### src/rtl/alu_mac_ctrl_if.sv
// Bus bundle between the host/ALU/X-buffer/result-RAM side and the alu_mac_ctrl sequencer.
// cycle_cnt exists only when CTRL_PERF_CNT_EN is defined.
interface alu_mac_ctrl_if #(
    parameter int DATA_W = 64,
    parameter int RES_W  = 18
);
    logic              start;
    logic              abort;
    logic              busy;
    logic              done;
    logic              in_valid;
    logic [DATA_W-1:0] in_data;
    logic              in_ready;
    logic              buf_load;
    logic [1:0]        buf_row;
    logic [DATA_W-1:0] buf_data;
    logic              buf_rewind;
    logic              alu_en;
    logic [RES_W-1:0]  mu1;
    logic [RES_W-1:0]  mu2;
    logic [RES_W-1:0]  mu3;
    logic [RES_W-1:0]  mu4;
    logic              res_we;
    logic [3:0]        res_addr;
    logic [RES_W-1:0]  res_data;
`ifdef CTRL_PERF_CNT_EN
    logic [15:0]       cycle_cnt;
`endif

    modport slave (
        input  start, abort, in_valid, in_data, mu1, mu2, mu3, mu4,
        output busy, done, in_ready, buf_load, buf_row, buf_data, buf_rewind,
               alu_en, res_we, res_addr, res_data
`ifdef CTRL_PERF_CNT_EN
        , output cycle_cnt
`endif
    );

    modport master (
        output start, abort, in_valid, in_data, mu1, mu2, mu3, mu4,
        input  busy, done, in_ready, buf_load, buf_row, buf_data, buf_rewind,
               alu_en, res_we, res_addr, res_data
`ifdef CTRL_PERF_CNT_EN
        , input cycle_cnt
`endif
    );
endinterface

### src/rtl/alu_mac_ctrl.sv
// Sequencer for the 4-lane MAC ALU: load 4 X rows, run 4 batches of 8 MAC cycles, serialise 16 results.
// Optional busy-cycle counter output cycle_cnt is enabled by defining CTRL_PERF_CNT_EN.
module alu_mac_ctrl (
    input logic           clk,
    input logic           rst,
    alu_mac_ctrl_if.slave bus
);
    localparam int ROWS    = 4;
    localparam int N_BATCH = 4;
    localparam int MAC_LEN = 8;
    localparam int RES_W   = 18;

    localparam logic [1:0] LAST_ROW   = 2'(ROWS - 1);
    localparam logic [1:0] LAST_BATCH = 2'(N_BATCH - 1);
    localparam logic [2:0] LAST_MAC   = 3'(MAC_LEN - 1);

    localparam logic [2:0] S_IDLE  = 3'd0;
    localparam logic [2:0] S_LOAD  = 3'd1;
    localparam logic [2:0] S_RUN   = 3'd2;
    localparam logic [2:0] S_DRAIN = 3'd3;
    localparam logic [2:0] S_FLUSH = 3'd4;

    logic [2:0]       state_r;
    logic [2:0]       next_state_s;
    logic [1:0]       row_r;
    logic [1:0]       batch_r;
    logic [2:0]       mac_r;
    logic [1:0]       wr_lane_r;
    logic [1:0]       wr_left_r;
    logic [1:0]       wr_batch_r;
    logic [RES_W-1:0] shadow_r [ROWS];

    logic             busy_r;
    logic             done_r;
    logic             in_ready_r;
    logic             buf_load_r;
    logic [1:0]       buf_row_r;
    logic [63:0]      buf_data_r;
    logic             buf_rewind_r;
    logic             alu_en_r;
    logic             res_we_r;
    logic [3:0]       res_addr_r;
    logic [RES_W-1:0] res_data_r;

    logic start_acc_s;
    logic accept_s;
    logic abort_s;
    logic flush_done_s;

    assign start_acc_s  = (state_r == S_IDLE) && bus.start;
    assign accept_s     = (state_r == S_LOAD) && in_ready_r && bus.in_valid;
    assign abort_s      = (state_r != S_IDLE) && bus.abort;
    // The last write of the job is on the bus when the write-out has no lanes left.
    assign flush_done_s = (state_r == S_FLUSH) && res_we_r && (wr_left_r == 2'd0);

    // Next-state decode; abort overrides every other transition.
    always_comb begin
        next_state_s = state_r;
        if (abort_s) begin
            next_state_s = S_IDLE;
        end else begin
            case (state_r)
                S_IDLE:  next_state_s = bus.start ? S_LOAD : S_IDLE;
                S_LOAD:  next_state_s = (accept_s && (row_r == LAST_ROW)) ? S_RUN : S_LOAD;
                S_RUN:   next_state_s = (mac_r == LAST_MAC) ? S_DRAIN : S_RUN;
                S_DRAIN: next_state_s = (batch_r == LAST_BATCH) ? S_FLUSH : S_RUN;
                S_FLUSH: next_state_s = flush_done_s ? S_IDLE : S_FLUSH;
                default: next_state_s = S_IDLE;
            endcase
        end
    end

    // State register and row/MAC/batch counters.
    always_ff @(posedge clk or posedge rst) begin
        if (rst) begin
            state_r <= S_IDLE;
            row_r   <= 2'd0;
            mac_r   <= 3'd0;
            batch_r <= 2'd0;
        end else begin
            state_r <= next_state_s;
            if (start_acc_s) begin
                row_r   <= 2'd0;
                mac_r   <= 3'd0;
                batch_r <= 2'd0;
            end else if (accept_s) begin
                row_r <= row_r + 2'd1;
            end else if (state_r == S_RUN) begin
                mac_r <= (mac_r == LAST_MAC) ? 3'd0 : mac_r + 3'd1;
            end else if (state_r == S_DRAIN) begin
                batch_r <= batch_r + 2'd1;
            end else begin
                row_r <= row_r;
            end
        end
    end

    // Control outputs registered from the upcoming state so they line up with it.
    always_ff @(posedge clk or posedge rst) begin
        if (rst) begin
            busy_r       <= 1'b0;
            done_r       <= 1'b0;
            in_ready_r   <= 1'b0;
            alu_en_r     <= 1'b0;
            buf_rewind_r <= 1'b0;
            buf_load_r   <= 1'b0;
            buf_row_r    <= 2'd0;
            buf_data_r   <= 64'd0;
        end else begin
            busy_r       <= (next_state_s != S_IDLE) || (flush_done_s && !abort_s);
            done_r       <= flush_done_s && !abort_s;
            in_ready_r   <= (next_state_s == S_LOAD);
            alu_en_r     <= (next_state_s == S_RUN);
            buf_rewind_r <= (next_state_s == S_DRAIN);
            buf_load_r   <= accept_s && !abort_s;
            if (accept_s) begin
                buf_row_r  <= row_r;
                buf_data_r <= bus.in_data;
            end else begin
                buf_row_r  <= buf_row_r;
                buf_data_r <= buf_data_r;
            end
        end
    end

    // Shadow capture in DRAIN and the 4-write serial drain; lane 0 comes straight from mu1.
    always_ff @(posedge clk or posedge rst) begin
        if (rst) begin
            for (int i = 0; i < ROWS; i++) begin
                shadow_r[i] <= '0;
            end
            wr_lane_r  <= 2'd0;
            wr_left_r  <= 2'd0;
            wr_batch_r <= 2'd0;
            res_we_r   <= 1'b0;
            res_addr_r <= 4'd0;
            res_data_r <= '0;
        end else if (abort_s) begin
            wr_left_r <= 2'd0;
            res_we_r  <= 1'b0;
        end else if (state_r == S_DRAIN) begin
            shadow_r[0] <= bus.mu1;
            shadow_r[1] <= bus.mu2;
            shadow_r[2] <= bus.mu3;
            shadow_r[3] <= bus.mu4;
            wr_lane_r   <= 2'd1;
            wr_left_r   <= 2'd3;
            wr_batch_r  <= batch_r;
            res_we_r    <= 1'b1;
            res_addr_r  <= {batch_r, 2'd0};
            res_data_r  <= bus.mu1;
        end else if (wr_left_r != 2'd0) begin
            wr_lane_r  <= wr_lane_r + 2'd1;
            wr_left_r  <= wr_left_r - 2'd1;
            res_we_r   <= 1'b1;
            res_addr_r <= {wr_batch_r, wr_lane_r};
            res_data_r <= shadow_r[wr_lane_r];
        end else begin
            res_we_r <= 1'b0;
        end
    end

`ifdef CTRL_PERF_CNT_EN
    logic [15:0] cycle_cnt_r;

    // Busy-cycle counter: cleared on start acceptance, saturating, held while idle.
    always_ff @(posedge clk or posedge rst) begin
        if (rst) begin
            cycle_cnt_r <= 16'd0;
        end else if (start_acc_s) begin
            cycle_cnt_r <= 16'd0;
        end else if (busy_r && (cycle_cnt_r != 16'hFFFF)) begin
            cycle_cnt_r <= cycle_cnt_r + 16'd1;
        end else begin
            cycle_cnt_r <= cycle_cnt_r;
        end
    end

    assign bus.cycle_cnt = cycle_cnt_r;
`endif

    assign bus.busy       = busy_r;
    assign bus.done       = done_r;
    assign bus.in_ready   = in_ready_r;
    assign bus.buf_load   = buf_load_r;
    assign bus.buf_row    = buf_row_r;
    assign bus.buf_data   = buf_data_r;
    assign bus.buf_rewind = buf_rewind_r;
    assign bus.alu_en     = alu_en_r;
    assign bus.res_we     = res_we_r;
    assign bus.res_addr   = res_addr_r;
    assign bus.res_data   = res_data_r;
endmodule
### src/flat_wrapper.sv
// flat-port wrapper written by rule: the top's interface ports become plain ports
module alu_mac_ctrl_flat 
  (clk, rst, bus_start, bus_abort, bus_in_valid, bus_in_data, bus_mu1, bus_mu2, bus_mu3, bus_mu4, bus_busy, bus_done, bus_in_ready, bus_buf_load, bus_buf_row, bus_buf_data, bus_buf_rewind, bus_alu_en, bus_res_we, bus_res_addr, bus_res_data);
  alu_mac_ctrl_if bus_i ();
  input logic clk;
  input logic rst;
  input wire logic [$bits(bus_i.start)-1:0] bus_start;
  input wire logic [$bits(bus_i.abort)-1:0] bus_abort;
  input wire logic [$bits(bus_i.in_valid)-1:0] bus_in_valid;
  input wire logic [$bits(bus_i.in_data)-1:0] bus_in_data;
  input wire logic [$bits(bus_i.mu1)-1:0] bus_mu1;
  input wire logic [$bits(bus_i.mu2)-1:0] bus_mu2;
  input wire logic [$bits(bus_i.mu3)-1:0] bus_mu3;
  input wire logic [$bits(bus_i.mu4)-1:0] bus_mu4;
  output wire logic [$bits(bus_i.busy)-1:0] bus_busy;
  output wire logic [$bits(bus_i.done)-1:0] bus_done;
  output wire logic [$bits(bus_i.in_ready)-1:0] bus_in_ready;
  output wire logic [$bits(bus_i.buf_load)-1:0] bus_buf_load;
  output wire logic [$bits(bus_i.buf_row)-1:0] bus_buf_row;
  output wire logic [$bits(bus_i.buf_data)-1:0] bus_buf_data;
  output wire logic [$bits(bus_i.buf_rewind)-1:0] bus_buf_rewind;
  output wire logic [$bits(bus_i.alu_en)-1:0] bus_alu_en;
  output wire logic [$bits(bus_i.res_we)-1:0] bus_res_we;
  output wire logic [$bits(bus_i.res_addr)-1:0] bus_res_addr;
  output wire logic [$bits(bus_i.res_data)-1:0] bus_res_data;
  assign bus_i.start = bus_start;
  assign bus_i.abort = bus_abort;
  assign bus_i.in_valid = bus_in_valid;
  assign bus_i.in_data = bus_in_data;
  assign bus_i.mu1 = bus_mu1;
  assign bus_i.mu2 = bus_mu2;
  assign bus_i.mu3 = bus_mu3;
  assign bus_i.mu4 = bus_mu4;
  assign bus_busy = bus_i.busy;
  assign bus_done = bus_i.done;
  assign bus_in_ready = bus_i.in_ready;
  assign bus_buf_load = bus_i.buf_load;
  assign bus_buf_row = bus_i.buf_row;
  assign bus_buf_data = bus_i.buf_data;
  assign bus_buf_rewind = bus_i.buf_rewind;
  assign bus_alu_en = bus_i.alu_en;
  assign bus_res_we = bus_i.res_we;
  assign bus_res_addr = bus_i.res_addr;
  assign bus_res_data = bus_i.res_data;
  alu_mac_ctrl u_core (.clk(clk), .rst(rst), .bus(bus_i));
endmodule
### config.mk
export PLATFORM = asap7
export DESIGN_NAME = alu_mac_ctrl_flat
export DESIGN_NICKNAME = d
export VERILOG_FILES = /design/src/rtl/alu_mac_ctrl_if.sv /design/src/rtl/alu_mac_ctrl.sv /design/src/flat_wrapper.sv
export SDC_FILE = /design/constraint.sdc
export NUM_CORES = 1
export LEC_CHECK = 0
export BUFFER_PORTS_ARGS = -buffer_cell BUFx2_ASAP7_75t_R
export CAP_MARGIN = 20
export CORE_MARGIN = 2.5
export CORE_UTILIZATION = 55
export CORNER = WC
export CTS_BUF_LIST = BUFx16f_ASAP7_75t_R
export DETAILED_ROUTE_END_ITERATION = 6
export GPL_ROUTABILITY_DRIVEN = 1
export PLACE_DENSITY = 0.91
export SYNTH_ARGS = -nofsm -noshare
export SYNTH_HDL_FRONTEND = slang
export SYNTH_SLANG_ARGS = --single-unit
### constraint.sdc
# times in ps, capacitances in fF
create_clock -name clk -period 1470 [get_ports clk]
set_input_delay 294 -clock clk [delete_from_list [all_inputs] [get_ports clk]]
set_output_delay 294 -clock clk [all_outputs]
set_load 1 [all_outputs]
==> metrics.md, run 1 <==
| Metric | Value |
|---|---|
| Setup_tns | 0 ps |
| Detail Route Antenna Nets | 0 |
| Total clock buffers created by CTS | 17 |
| Final standard cell area without fillers | 161.0 um2 |
| Internal | roughly 0.29 mW |
| Commonest cells after routing, fill and taps aside | BUFx2 (238), DFFASRHQNx1 (183), TIEHIx1 (183) |
| Static leakage | between 1500 and 2000 nW |
| Dominant cell type by area after synthesis | DFFASRHQNx1 |
| Achievable clock frequency | between 1 and 1.5 GHz |
| Register area share after synthesis | 0.5323 |
| Number of diodes | 0 |
| Latest clock arrival within the worst-skew pair | 84 ps |
| Share of power burned in registers | 0.369 |
| Delay of the slowest critical-path stage | 151 ps |
| Clock root buffer | BUFx16f |
| Final Hold Violating Endpoints | 0 |
| R2R depth | 5 |
| Worst Setup Path Type | flop to flop |
| Violation count after the first detailed-routing iteration | 260 |
| Origin of the worst setup path | u_core.state_r[1]$_DFF_PP0_ |
| Detailed placer's ending HPWL | 2.349 mm |
| Clock tree from TritonCTS | built |
| Cell family with most CP delay | buffers and inverters |
| Count of hold-fix buffers inserted at cts | 0 |
| Global routing usage summed across all routing layers | 0.08737 |
| H-tree depth | 4 |
| Slowest CP cell | BUFx2 |
| Place WS | around 730 ps |
| Detail Route M4 WL | around 600 um |
| Ordered cell list for the critical path | INVx1 > OR5x1 > BUFx2 > OR2x2 > OA21x2 |
| Post-synthesis instance area | approximately 130 um2 |
| Worst-case clock buffer depth | 2 |
| Total net switching power | 0.1365 mW |
| Worst setup slack after layout | 779.3 ps |
| WL per Instance | 2.245 um |
| Die height | a little over 20 um |
| Total clock sinks | ~180 |
| Remaining Overflow, GRT | 0 |
| Fill cells | 1,070 |
| Hold path startpoint | u_core.bus.res_addr[0]$_DFFE_PP0P_ |
| Final core area utilization | 0.6942 |
| Worst reg2reg endpoint | u_core.bus.buf_data[50]$_DFFE_PP0P_ |
| Via density | 6.771 |
| Hold-critical path depth | 1 |
| Pre-Repair DR Iteration Count | 4 |
| Netlist cell types | 33 |
| Global-route wire length before repair | around 4.6 mm |
| Setup clock skew after layout | 8.427 ps |
| CP Capture Type | flop |
| Required time of the critical path | 1518 ps |
| Number of cell rows | 56 |
| Resize count post-CTS | 0 |
| Post-synthesis area per instance | 0.1488 um2 |
| Number of max-slew violations in the final report | 0 |
| Share of final-layout standard cells stronger than drive strength 1 | 0.4490 |
| Number of buffers inserted to repair setup after CTS | 0 |
| Number of max-cap violations | 0 |
| IO buf count | between 200 and 250 |
| Final setup violation count | 0 |
| WHS Endpoint | u_core.bus.res_addr[0]$_DFFE_PP0P_ |
| Power density relative to cell area | roughly 2700 mW/mm2 |
| Die area | 415.8 um2 |
| Arrival time of the worst setup path | roughly 740 ps |
| Post-synthesis to final-layout area growth | 23.52% |
| Post-CTS clock slew at the launch and capture registers of the worst setup and hold paths | 19 ps |
| Outcome | finished, final reports clean |
| Startpoint Class | flop |
| Register-to-register setup slack | 779 ps |
| Reg-to-reg critical path startpoint | u_core.state_r[1]$_DFF_PP0_ |
| Final Wtd Congestion | 0.5443 |
| Combinational fraction of design power | 0.365 |
| Crit path max fanout | a little under 50 |
| Remaining routing DRC violations | 0 |
| Width of the die | 20.39 um |
| M2 layer wirelength in the final routing | roughly 1.0 mm |
| Max_slew headroom | 0.1069 |
| Top cell type's share of synthesized area | 0.5323 |
| Portion of total power attributed to the clock network | 0.266 |
| Area contributors post-synth | DFFASRHQNx1 (53%), OA21x2 (11%), NAND2x1 (6.7%), OR2x2 (4.9%), INVx1 (4.3%) |
| Nets@finish | 1,393 |
| Final Cycle Share | 0.4699 |
| Net switching share of the total power | 0.3159 |
| Worst hold slack across all endpoints | approximately 84 ps |
| Placed standard-cell area | 153.6 um2 |
| Most common cell after layout, fill and taps aside | BUFx2 |
| Final Routed Wirelength | between 3 and 4 mm |
| Number of top-level design ports | about 240 |
| Gate count of the mapped netlist | 876 |
| DR WL M3 | 1.301 mm |
| Yosys reg bits | roughly 180 |
| Minimum clock period | 690.7 ps |
| Pin count of the biggest net entering global routing | 96 |
| Min-Delay Path Class | flop to flop |
| Total via count after detailed routing | 9,323 |
| Initial core utilization | 0.5620 |
| Count of buffering cells on the critical path with inverters included | 2 |
| Unrepaired setup endpoints after global routing | no |
| Floorplan Core Area | around 230 um2 |
| Vias in the first global route | between 8,000 and 9,000 |
| Actual slew at the worst max-slew pin | 285.8 ps |
| Maximum ir drop on the vdd rail | 1.305 mV |
| Number of warnings printed during yosys synthesis | 1 |
## area by class of cell
class	instances	area [um2]	share of cell area
sequential	183	69.37	0.4310
multi-input combinational	494	49.37	0.3067
timing repair buffer	242	17.79	0.1105
tie	183	8.004	0.04973
inverter	131	5.817	0.03614
clock buffer	17	5.453	0.03388
tap	112	3.266	0.02029
clock inverter	15	1.895	0.01178
## logic make-up after synthesis
logic type / Yosys count / share of synthesized area
AOI/OAI and AO/OA: 244 / 0.2053
xor gates and xnor gates: 1 / 0.001231
buffers and inverters: 198 / 0.08850
DFF: 183 / 0.5323
other: 1 / 0.0003356
and+or+nand+nor: 249 / 0.1723
## stage by stage
stage	power (mW)	std cells
floorplan	0.2781	1058
global placement	0.3170	1345
detailed placement	0.3201	1345
CTS	0.4340	1377
global route	0.4473	1377
finish	0.4320	1377
## synthesized netlist by cell type (all sizes together)
master / count
NAND2: 100
OA211: 36
AND3: 9
AO22: 9
OA31: 1
DFFASRHQN: 183
INV: 131
OR2: 73
OR3: 24
OR5: 1
AND2: 28
AO32: 12
AO21: 11
NAND3: 1
OA21: 146
TIEHI: 1
OR4: 4
XOR2: 1
AOI21: 20
NOR3: 2
AO211: 1
AND4: 5
AND5: 2
AO31: 3
BUF: 67
OAI21: 4
OAI22: 1
## how the worst max path moves through the flow
stage | endpoint | slack, ps | cells after the start
after floorplan | u_core.batch_r[0]$_DFFE_PP0P_ | 295 | 1
after global placement | u_core.bus.buf_data[50]$_DFFE_PP0P_ | 729 | 6
after detailed placement | u_core.bus.buf_data[49]$_DFFE_PP0P_ | 728 | 6
after CTS | u_core.bus.buf_data[40]$_DFFE_PP0P_ | 794 | 5
after global routing | u_core.bus.buf_data[33]$_DFFE_PP0P_ | 756 | 5
final | u_core.bus.buf_data[50]$_DFFE_PP0P_ | 779 | 5
## power by group through the flow
stage / Clock (mW) / Combinational, mW / Sequential [mW]
floorplan: 0 / 0.118 / 0.160
global placement: 0 / 0.156 / 0.161
detailed placement: 0 / 0.158 / 0.162
CTS: 0.115 / 0.159 / 0.160
global route: 0.119 / 0.167 / 0.161
finish: 0.115 / 0.158 / 0.159
## flip-flops by register name (all words and copies together), names as in the netlist
register	count
u_core.bus.res_we	1
u_core.row_r	2
u_core.bus.buf_row	2
u_core.bus.res_data	18
u_core.bus.alu_en	1
u_core.bus.in_ready	1
u_core.bus.buf_data	64
u_core.mac_r	3
u_core.state_r	3
u_core.wr_left_r	2
u_core.bus.buf_rewind	1
u_core.wr_batch_r	2
u_core.bus.busy	1
u_core.bus.res_addr	4
u_core.bus.done	1
u_core.bus.buf_load	1
u_core.shadow_r	72
u_core.wr_lane_r	2
u_core.batch_r	2
## metal layers
layer	vias up	share of wire	global-route usage
M7	-	0	0
M6	0	0	0
M5	0	0.049	0.02749
M4	99	0.19	0.05519
M3	801	0.42	0.1530
M2	5032	0.34	0.1989
M1	3391	-	-
Power figures use the tool's default switching activity.
==> run 2: changes to the inputs <==
- clock period: 1470 -> 665 ps (I/O delays scaled with it)
==> run 2 against run 1 <==
Net effect:
- cell count grew 0.87%
- maximum frequency grew 32%
- global-route usage grew 0.10 points
==> metrics.md, run 2 (synthesis results as in run 1) <==
| Metric | Value |
|---|---|
| Count of hold-fix buffers inserted at cts | 0 (unchanged) |
| Clock tree from TritonCTS | built |
| Max_slew headroom | 0.2100 (+0.1031) |
| Unrepaired setup endpoints after global routing | no |
| Origin of the worst setup path | u_core.state_r[2]$_DFF_PP0_ |
| Arrival time of the worst setup path | 568 ps (-171 ps) |
| Number of diodes | 0 (unchanged) |
| Post-CTS clock slew at the launch and capture registers of the worst setup and hold paths | 19 ps (about the same) |
| Most common cell after layout, fill and taps aside | BUFx2 |
| End point of the critical path | u_core.bus.res_data[6]$_DFFE_PP0P_ |
| Minimum clock period | 522.1 ps (-168.6 ps) |
| Register-to-register setup slack | 143 ps (-636 ps) |
| Number of cell rows | 56 (unchanged) |
| Violation count after the first detailed-routing iteration | 275 (+5.8%) |
| Share of final-layout standard cells stronger than drive strength 1 | 0.4542 (+0.005178) |
| Final core area utilization | 0.6977 (+0.003521) |
| Worst Setup Path Type | flop to flop |
| Global routing usage summed across all routing layers | 0.08842 (+0.001044) |
| Detail Route M4 WL | 572 um (-3.1%) |
| Worst hold slack across all endpoints | 83.52 ps (-0.1426 ps) |
| Max FFs per register | 72 (unchanged) |
| Pre-Repair DR Iteration Count | 4 (unchanged) |
| Post-route total power | 0.9567 mW (+120%) |
| Setup_tns | 0 ps (unchanged) |
| Outcome | finished, final reports clean |
| Via density | 6.785 (+0.21%) |
| M2 layer wirelength in the final routing | 1.101 mm (+5.1%) |
| Final Wtd Congestion | 0.5447 (about the same) |
| Commonest cells after routing, fill and taps aside | BUFx2 (243), DFFASRHQNx1 (183), TIEHIx1 (183) |
| Number of max-slew violations in the final report | 0 (unchanged) |
| IO buf count | 235 (unchanged) |
| Remaining Overflow, GRT | 0 (unchanged) |
| Post-synthesis to final-layout area growth | 24.14% |
| Nets@finish | 1,405 (+0.86%) |
| Worst-case clock buffer depth | 2 (unchanged) |
| H-tree depth | 4 (unchanged) |
| Width of the die | 20.39 um (unchanged) |
| Resize count post-CTS | 0 (unchanged) |
| Register with the most flip-flops | u_core.shadow_r |
| Final setup violation count | 0 (unchanged) |
| Die area | 415.8 um2 (unchanged) |
| Total area of sequential cells | 69.37 um2 (unchanged) |
| WL per Instance | 2.241 um (-0.16%) |
| Clock root buffer | BUFx16f |
| Actual slew at the worst max-slew pin | 252.8 ps (-32.99 ps) |
| Worst reg2reg endpoint | u_core.bus.res_data[6]$_DFFE_PP0P_ |
| Detailed placer's ending HPWL | 2.381 mm (+1.4%) |
| Number of max-cap violations | 0 (unchanged) |
| Number of cells in the finished layout apart from fillers | 1,389 (+0.87%) |
| Min-Delay Path Class | input pin to flop |
| Startpoint Class | flop |
| Floorplan Core Area | 231.9 um2 (unchanged) |
| Power density relative to cell area | 5913 mW/mm2 (+120%) |
| Maximum ir drop on the vdd rail | 2.789 mV (+110%) |
| Area of combinational cells with multiple inputs | 49.37 um2 (unchanged) |
| Number of buffers inserted to repair setup after CTS | 0 (unchanged) |
| Required time of the critical path | 710 ps (-807 ps) |
| R2R depth | 5 (unchanged) |
| Pin count of the biggest net entering global routing | 101 (+5.2%) |
| Die height | 20.39 um (unchanged) |
| Final Hold Violating Endpoints | 0 (unchanged) |
| Remaining routing DRC violations | 0 (unchanged) |
| Reg-to-reg critical path startpoint | u_core.state_r[2]$_DFF_PP0_ |
| Number of top-level design ports | 236 (unchanged) |
| Setup clock skew after layout | 7.230 ps (-1.197 ps) |
| Vias in the first global route | 8,491 (+2.8%) |
| Total clock buffers created by CTS | 17 (unchanged) |
| Detail Route Antenna Nets | 0 (unchanged) |
| Total clock sinks | 183 (unchanged) |
| Fill cells | 1,108 (+3.6%) |
| Crit path max fanout | 22 (-55%) |
| Global-route wire length before repair | 4.689 mm (+1.4%) |
| Latest clock arrival within the worst-skew pair | 84 ps (about the same) |
| Final Cycle Share | 0.7852 (+0.3153) |
| DP Cell Count | 1,357 (+0.89%) |
| DR WL M3 | 1.274 mm (-2.1%) |
| CP Capture Type | flop |
| Static leakage | 1604 nW (+1.9%) |
| Initial core utilization | 0.5620 (unchanged) |
| Final Routed Wirelength | 3.113 mm (+0.71%) |
| Total via count after detailed routing | 9,424 (+1.1%) |
| Achievable clock frequency | 1.915 GHz (+32%) |
run 2: worst min path at each step:
stage / from / to / slack (ps) / cells past startpoint
floorplan: u_core.bus.res_addr[0]$_DFFE_PP0P_ / u_core.bus.res_addr[0]$_DFFE_PP0P_ / 79 / 1
global placement: u_core.bus.res_addr[0]$_DFFE_PP0P_ / u_core.bus.res_addr[0]$_DFFE_PP0P_ / 84 / 1
detailed placement: u_core.bus.res_addr[0]$_DFFE_PP0P_ / u_core.bus.res_addr[0]$_DFFE_PP0P_ / 85 / 1
CTS: bus_mu3[0] / u_core.shadow_r[18]$_DFFE_PP0P_ / 81 / 2
global route: bus_mu3[0] / u_core.shadow_r[18]$_DFFE_PP0P_ / 80 / 2
finish: bus_mu3[9] / u_core.shadow_r[27]$_DFFE_PP0P_ / 84 / 2
run 2: worst max-delay path: stages (launching register included):
cell and delay (ps):
DFFASRHQNx1 118, BUFx2 64, AND2x4 40, AO21x2 52, NAND2x1 125, AO32x1 81
run 2: report_power, final:
part,internal (mW),switching [mW],total [mW]
combinational,0.180,0.171,0.353
clock,0.145,0.107,0.252
sequential,0.325,0.0261,0.352
run 2: layout make-up:
| cell class | count | share of cell area |
|---|---|---|
| clock buffers | 17 | 0.03371 |
| clock inverters | 15 | 0.009283 |
| inverters | 131 | 0.03614 |
| multi-input cells | 494 | 0.3052 |
| flip-flops and latches | 183 | 0.4288 |
| well taps | 112 | 0.02019 |
| tie cells | 183 | 0.04948 |
| repair buffers | 254 | 0.1172 |
run 2: through the flow:
step                cell area (um2)  setup slack, ps
finish                        161.8            142.9
global route                  161.8            130.2
CTS                           161.8            149.4
detailed placement            154.8            154.0
global placement              154.8            161.4
floorplan                     138.3            105.5
run 2: metal layers:
layer	track usage	part of all wire	up-vias
M2	0.2079	0.35	5100
M6	0	0	0
M7	0	0	-
M3	0.1512	0.41	804
M4	0.04974	0.18	103
M1	-	-	3415
M5	0.03183	0.053	2
==> run 3: changes to the inputs <==
- clock period: 665 -> 540 ps (I/O delays scaled with it)
==> run 3 against run 2 <==
Net effect:
- final area up 0.59%
- setup slack lost 99 ps
- clock skew is 2.9 ps higher
- wire length up 1.9%
- register-to-register slack got worse by 99 ps
- critical path depth unchanged
- critical path type unchanged
- count of clock-buffer cells in the layout did not move
- sequential power is 23% higher
==> metrics.md, run 3 (synthesis results as in run 1) <==
| Metric | Value |
|---|---|
| WL per Instance | 2.279 um (+1.7%) |
| Crit path max fanout | 65 (+200%) |
| Die area | 415.8 um2 (unchanged) |
| Number of cell rows | 56 (unchanged) |
| Number of top-level design ports | 236 (unchanged) |
| Total via count after detailed routing | 9,344 (-0.85%) |
| Ordered cell list for the critical path | INVx1 > OR5x1 > BUFx3 > OR2x2 > OA21x2 |
| DR WL M3 | 1.340 mm (+5.2%) |
| Post-CTS clock slew at the launch and capture registers of the worst setup and hold paths | 18 ps (about the same) |
| Most common cell after layout, fill and taps aside | BUFx2 |
| Count of hold-fix buffers inserted at cts | 0 (unchanged) |
| Setup_tns | 0 ps (unchanged) |
| Clock root buffer | BUFx16f |
| Maximum ir drop on the vdd rail | 3.397 mV (+22%) |
| Worst-case clock buffer depth | 2 (unchanged) |
| Combinational fraction of design power | 0.370 (about the same) |
| Final core area utilization | 0.7018 (+0.004150) |
| Vias in the first global route | 8,453 (-0.45%) |
| Achievable clock frequency | 2.015 GHz (+5.2%) |
| DP Cell Count | 1,360 (+0.22%) |
| Max_slew headroom | 0.1557 (-0.05432) |
| Clock tree from TritonCTS | built |
| Outcome | finished, final reports clean |
| Share of power burned in registers | 0.367 (about the same) |
| Share of final-layout standard cells stronger than drive strength 1 | 0.4547 (+0.0004980) |
| Remaining routing DRC violations | 0 (unchanged) |
| Actual slew at the worst max-slew pin | 270.2 ps (+17.38 ps) |
| Total net switching power | 0.3732 mW (+23%) |
| Reg-to-reg critical path startpoint | u_core.state_r[1]$_DFF_PP0_ |
| Via density | 6.713 (-1.1%) |
| IO buf count | 235 (unchanged) |
| Final setup violation count | 0 (unchanged) |
| Final Hold Violating Endpoints | 0 (unchanged) |
| Global-route wire length before repair | 4.719 mm (+0.64%) |
| Violation count after the first detailed-routing iteration | 257 (-6.5%) |
| Initial core utilization | 0.5620 (unchanged) |
| Resize count post-CTS | 0 (unchanged) |
| Required time of the critical path | 586 ps (-124 ps) |
| Setup clock skew after layout | 10.11 ps (+2.883 ps) |
| Minimum clock period | 496.3 ps (-25.82 ps) |
| Width of the die | 20.39 um (unchanged) |
| Net switching share of the total power | 0.3171 (-0.0008906) |
| Number of max-cap violations | 0 (unchanged) |
| Number of max-slew violations in the final report | 0 (unchanged) |
| Detail Route Antenna Nets | 0 (unchanged) |
| Uppermost layer routed | M5 |
| Unrepaired setup endpoints after global routing | no |
| Detail Route M4 WL | 577 um (+0.87%) |
| Remaining Overflow, GRT | 0 (unchanged) |
| Delay of the slowest critical-path stage | 103 ps (-22 ps) |
| Commonest cells after routing, fill and taps aside | BUFx2 (246), DFFASRHQNx1 (183), TIEHIx1 (183) |
| Final Wtd Congestion | 0.5379 (-1.2%) |
| Worst Setup Path Type | flop to flop |
| Origin of the worst setup path | u_core.state_r[1]$_DFF_PP0_ |
| Power density relative to cell area | 7232 mW/mm2 (+22%) |
| Number of diodes | 0 (unchanged) |
| Startpoint Class | flop |
| Total clock buffers created by CTS | 17 (unchanged) |
| Total clock sinks | 183 (unchanged) |
| Detailed placer's ending HPWL | 2.452 mm (+3.0%) |
| Number of cells in the finished layout apart from fillers | 1,392 (+0.22%) |
| Latest clock arrival within the worst-skew pair | 87 ps (+3 ps) |
| Slowest CP cell | BUFx3 |
| Nets@finish | 1,408 (+0.21%) |
| Max FFs per register | 72 (unchanged) |
| M2 layer wirelength in the final routing | 1.087 mm (-1.3%) |
| Register-to-register setup slack | 44 ps (-99 ps) |
| Portion of total power attributed to the clock network | 0.263 (about the same) |
| Number of buffers inserted to repair setup after CTS | 0 (unchanged) |
| Post-synthesis to final-layout area growth | 24.88% |
| Internal | 0.8021 mW (+23%) |
| Floorplan Core Area | 231.9 um2 (unchanged) |
| Die height | 20.39 um (unchanged) |
| Pin count of the biggest net entering global routing | 84 (-17%) |
| Final Cycle Share | 0.9191 (+0.1339) |
| Min-Delay Path Class | input pin to async pin |
| Final Routed Wirelength | 3.173 mm (+1.9%) |
| Worst hold slack across all endpoints | 52.70 ps (-30.82 ps) |
| Pre-Repair DR Iteration Count | 3 (-1) |
| Global routing usage summed across all routing layers | 0.08954 (+0.001121) |
| CP Capture Type | flop |
| Register with the most flip-flops | u_core.shadow_r |
| Static leakage | 1617 nW (+0.81%) |
| Arrival time of the worst setup path | 543 ps (-25 ps) |
| H-tree depth | 4 (unchanged) |
## run 3: worst paths after layout
kind	to	cells past startpoint
worst max register to register	u_core.bus.buf_data[53]$_DFFE_PP0P_	5
min in group clk	u_core.shadow_r[27]$_DFFE_PP0P_	2
worst min-delay path	u_core.bus.buf_data[57]$_DFFE_PP0P_	2
worst max-delay path	u_core.bus.buf_data[53]$_DFFE_PP0P_	5
worst min register to register	u_core.bus.res_addr[0]$_DFFE_PP0P_	1
max in group asynchronous	u_core.bus.buf_data[16]$_DFFE_PP0P_	3
## run 3: layer usage
metal / vias to the layer above / GRT usage
M6: 0 / 0
M7: - / 0
M2: 5050 / 0.2021
M5: 0 / 0.03144
M1: 3421 / -
M4: 95 / 0.05557
M3: 778 / 0.1567
## run 3: per-stage QoR
step,power [mW],instance area [um2],setup WS [ps]
3_3_place_gp,0.8634,155.2,74.68
6_report,1.177,162.7,43.68
4_1_cts,1.182,162.7,58.12
5_1_grt,1.217,162.7,31.75
2_1_floorplan,0.7527,138.3,5.477
3_5_place_dp,0.8731,155.2,66.72
## run 3: power by group through the flow
stage	clock [mW]	sequential (mW)	combinational [mW]
3_5_place_dp	0	0.437	0.436
4_1_cts	0.311	0.432	0.438
3_3_place_gp	0	0.435	0.428
2_1_floorplan	0	0.432	0.320
6_report	0.310	0.432	0.436
5_1_grt	0.322	0.435	0.459
## run 3: worst max-delay path, delay by kind of cell (launching register included)
kind / cells / cell delay (ps)
flip-flops: 1 / 94
buffers and inverters: 2 / 176
AO/OA/AOI/OAI: 1 / 33
AND/OR/NAND/NOR: 2 / 131
## run 3: area by class of cell
class | instances | area, um2
clock buffer | 17 | 5.453
clock inverter | 15 | 2.070
fill | 1155 | 69.14
inverter | 131 | 5.847
multi-input combinational | 494 | 49.37
sequential | 183 | 69.37
tap | 112 | 3.266
tie | 183 | 8.004
timing repair buffer | 257 | 19.36
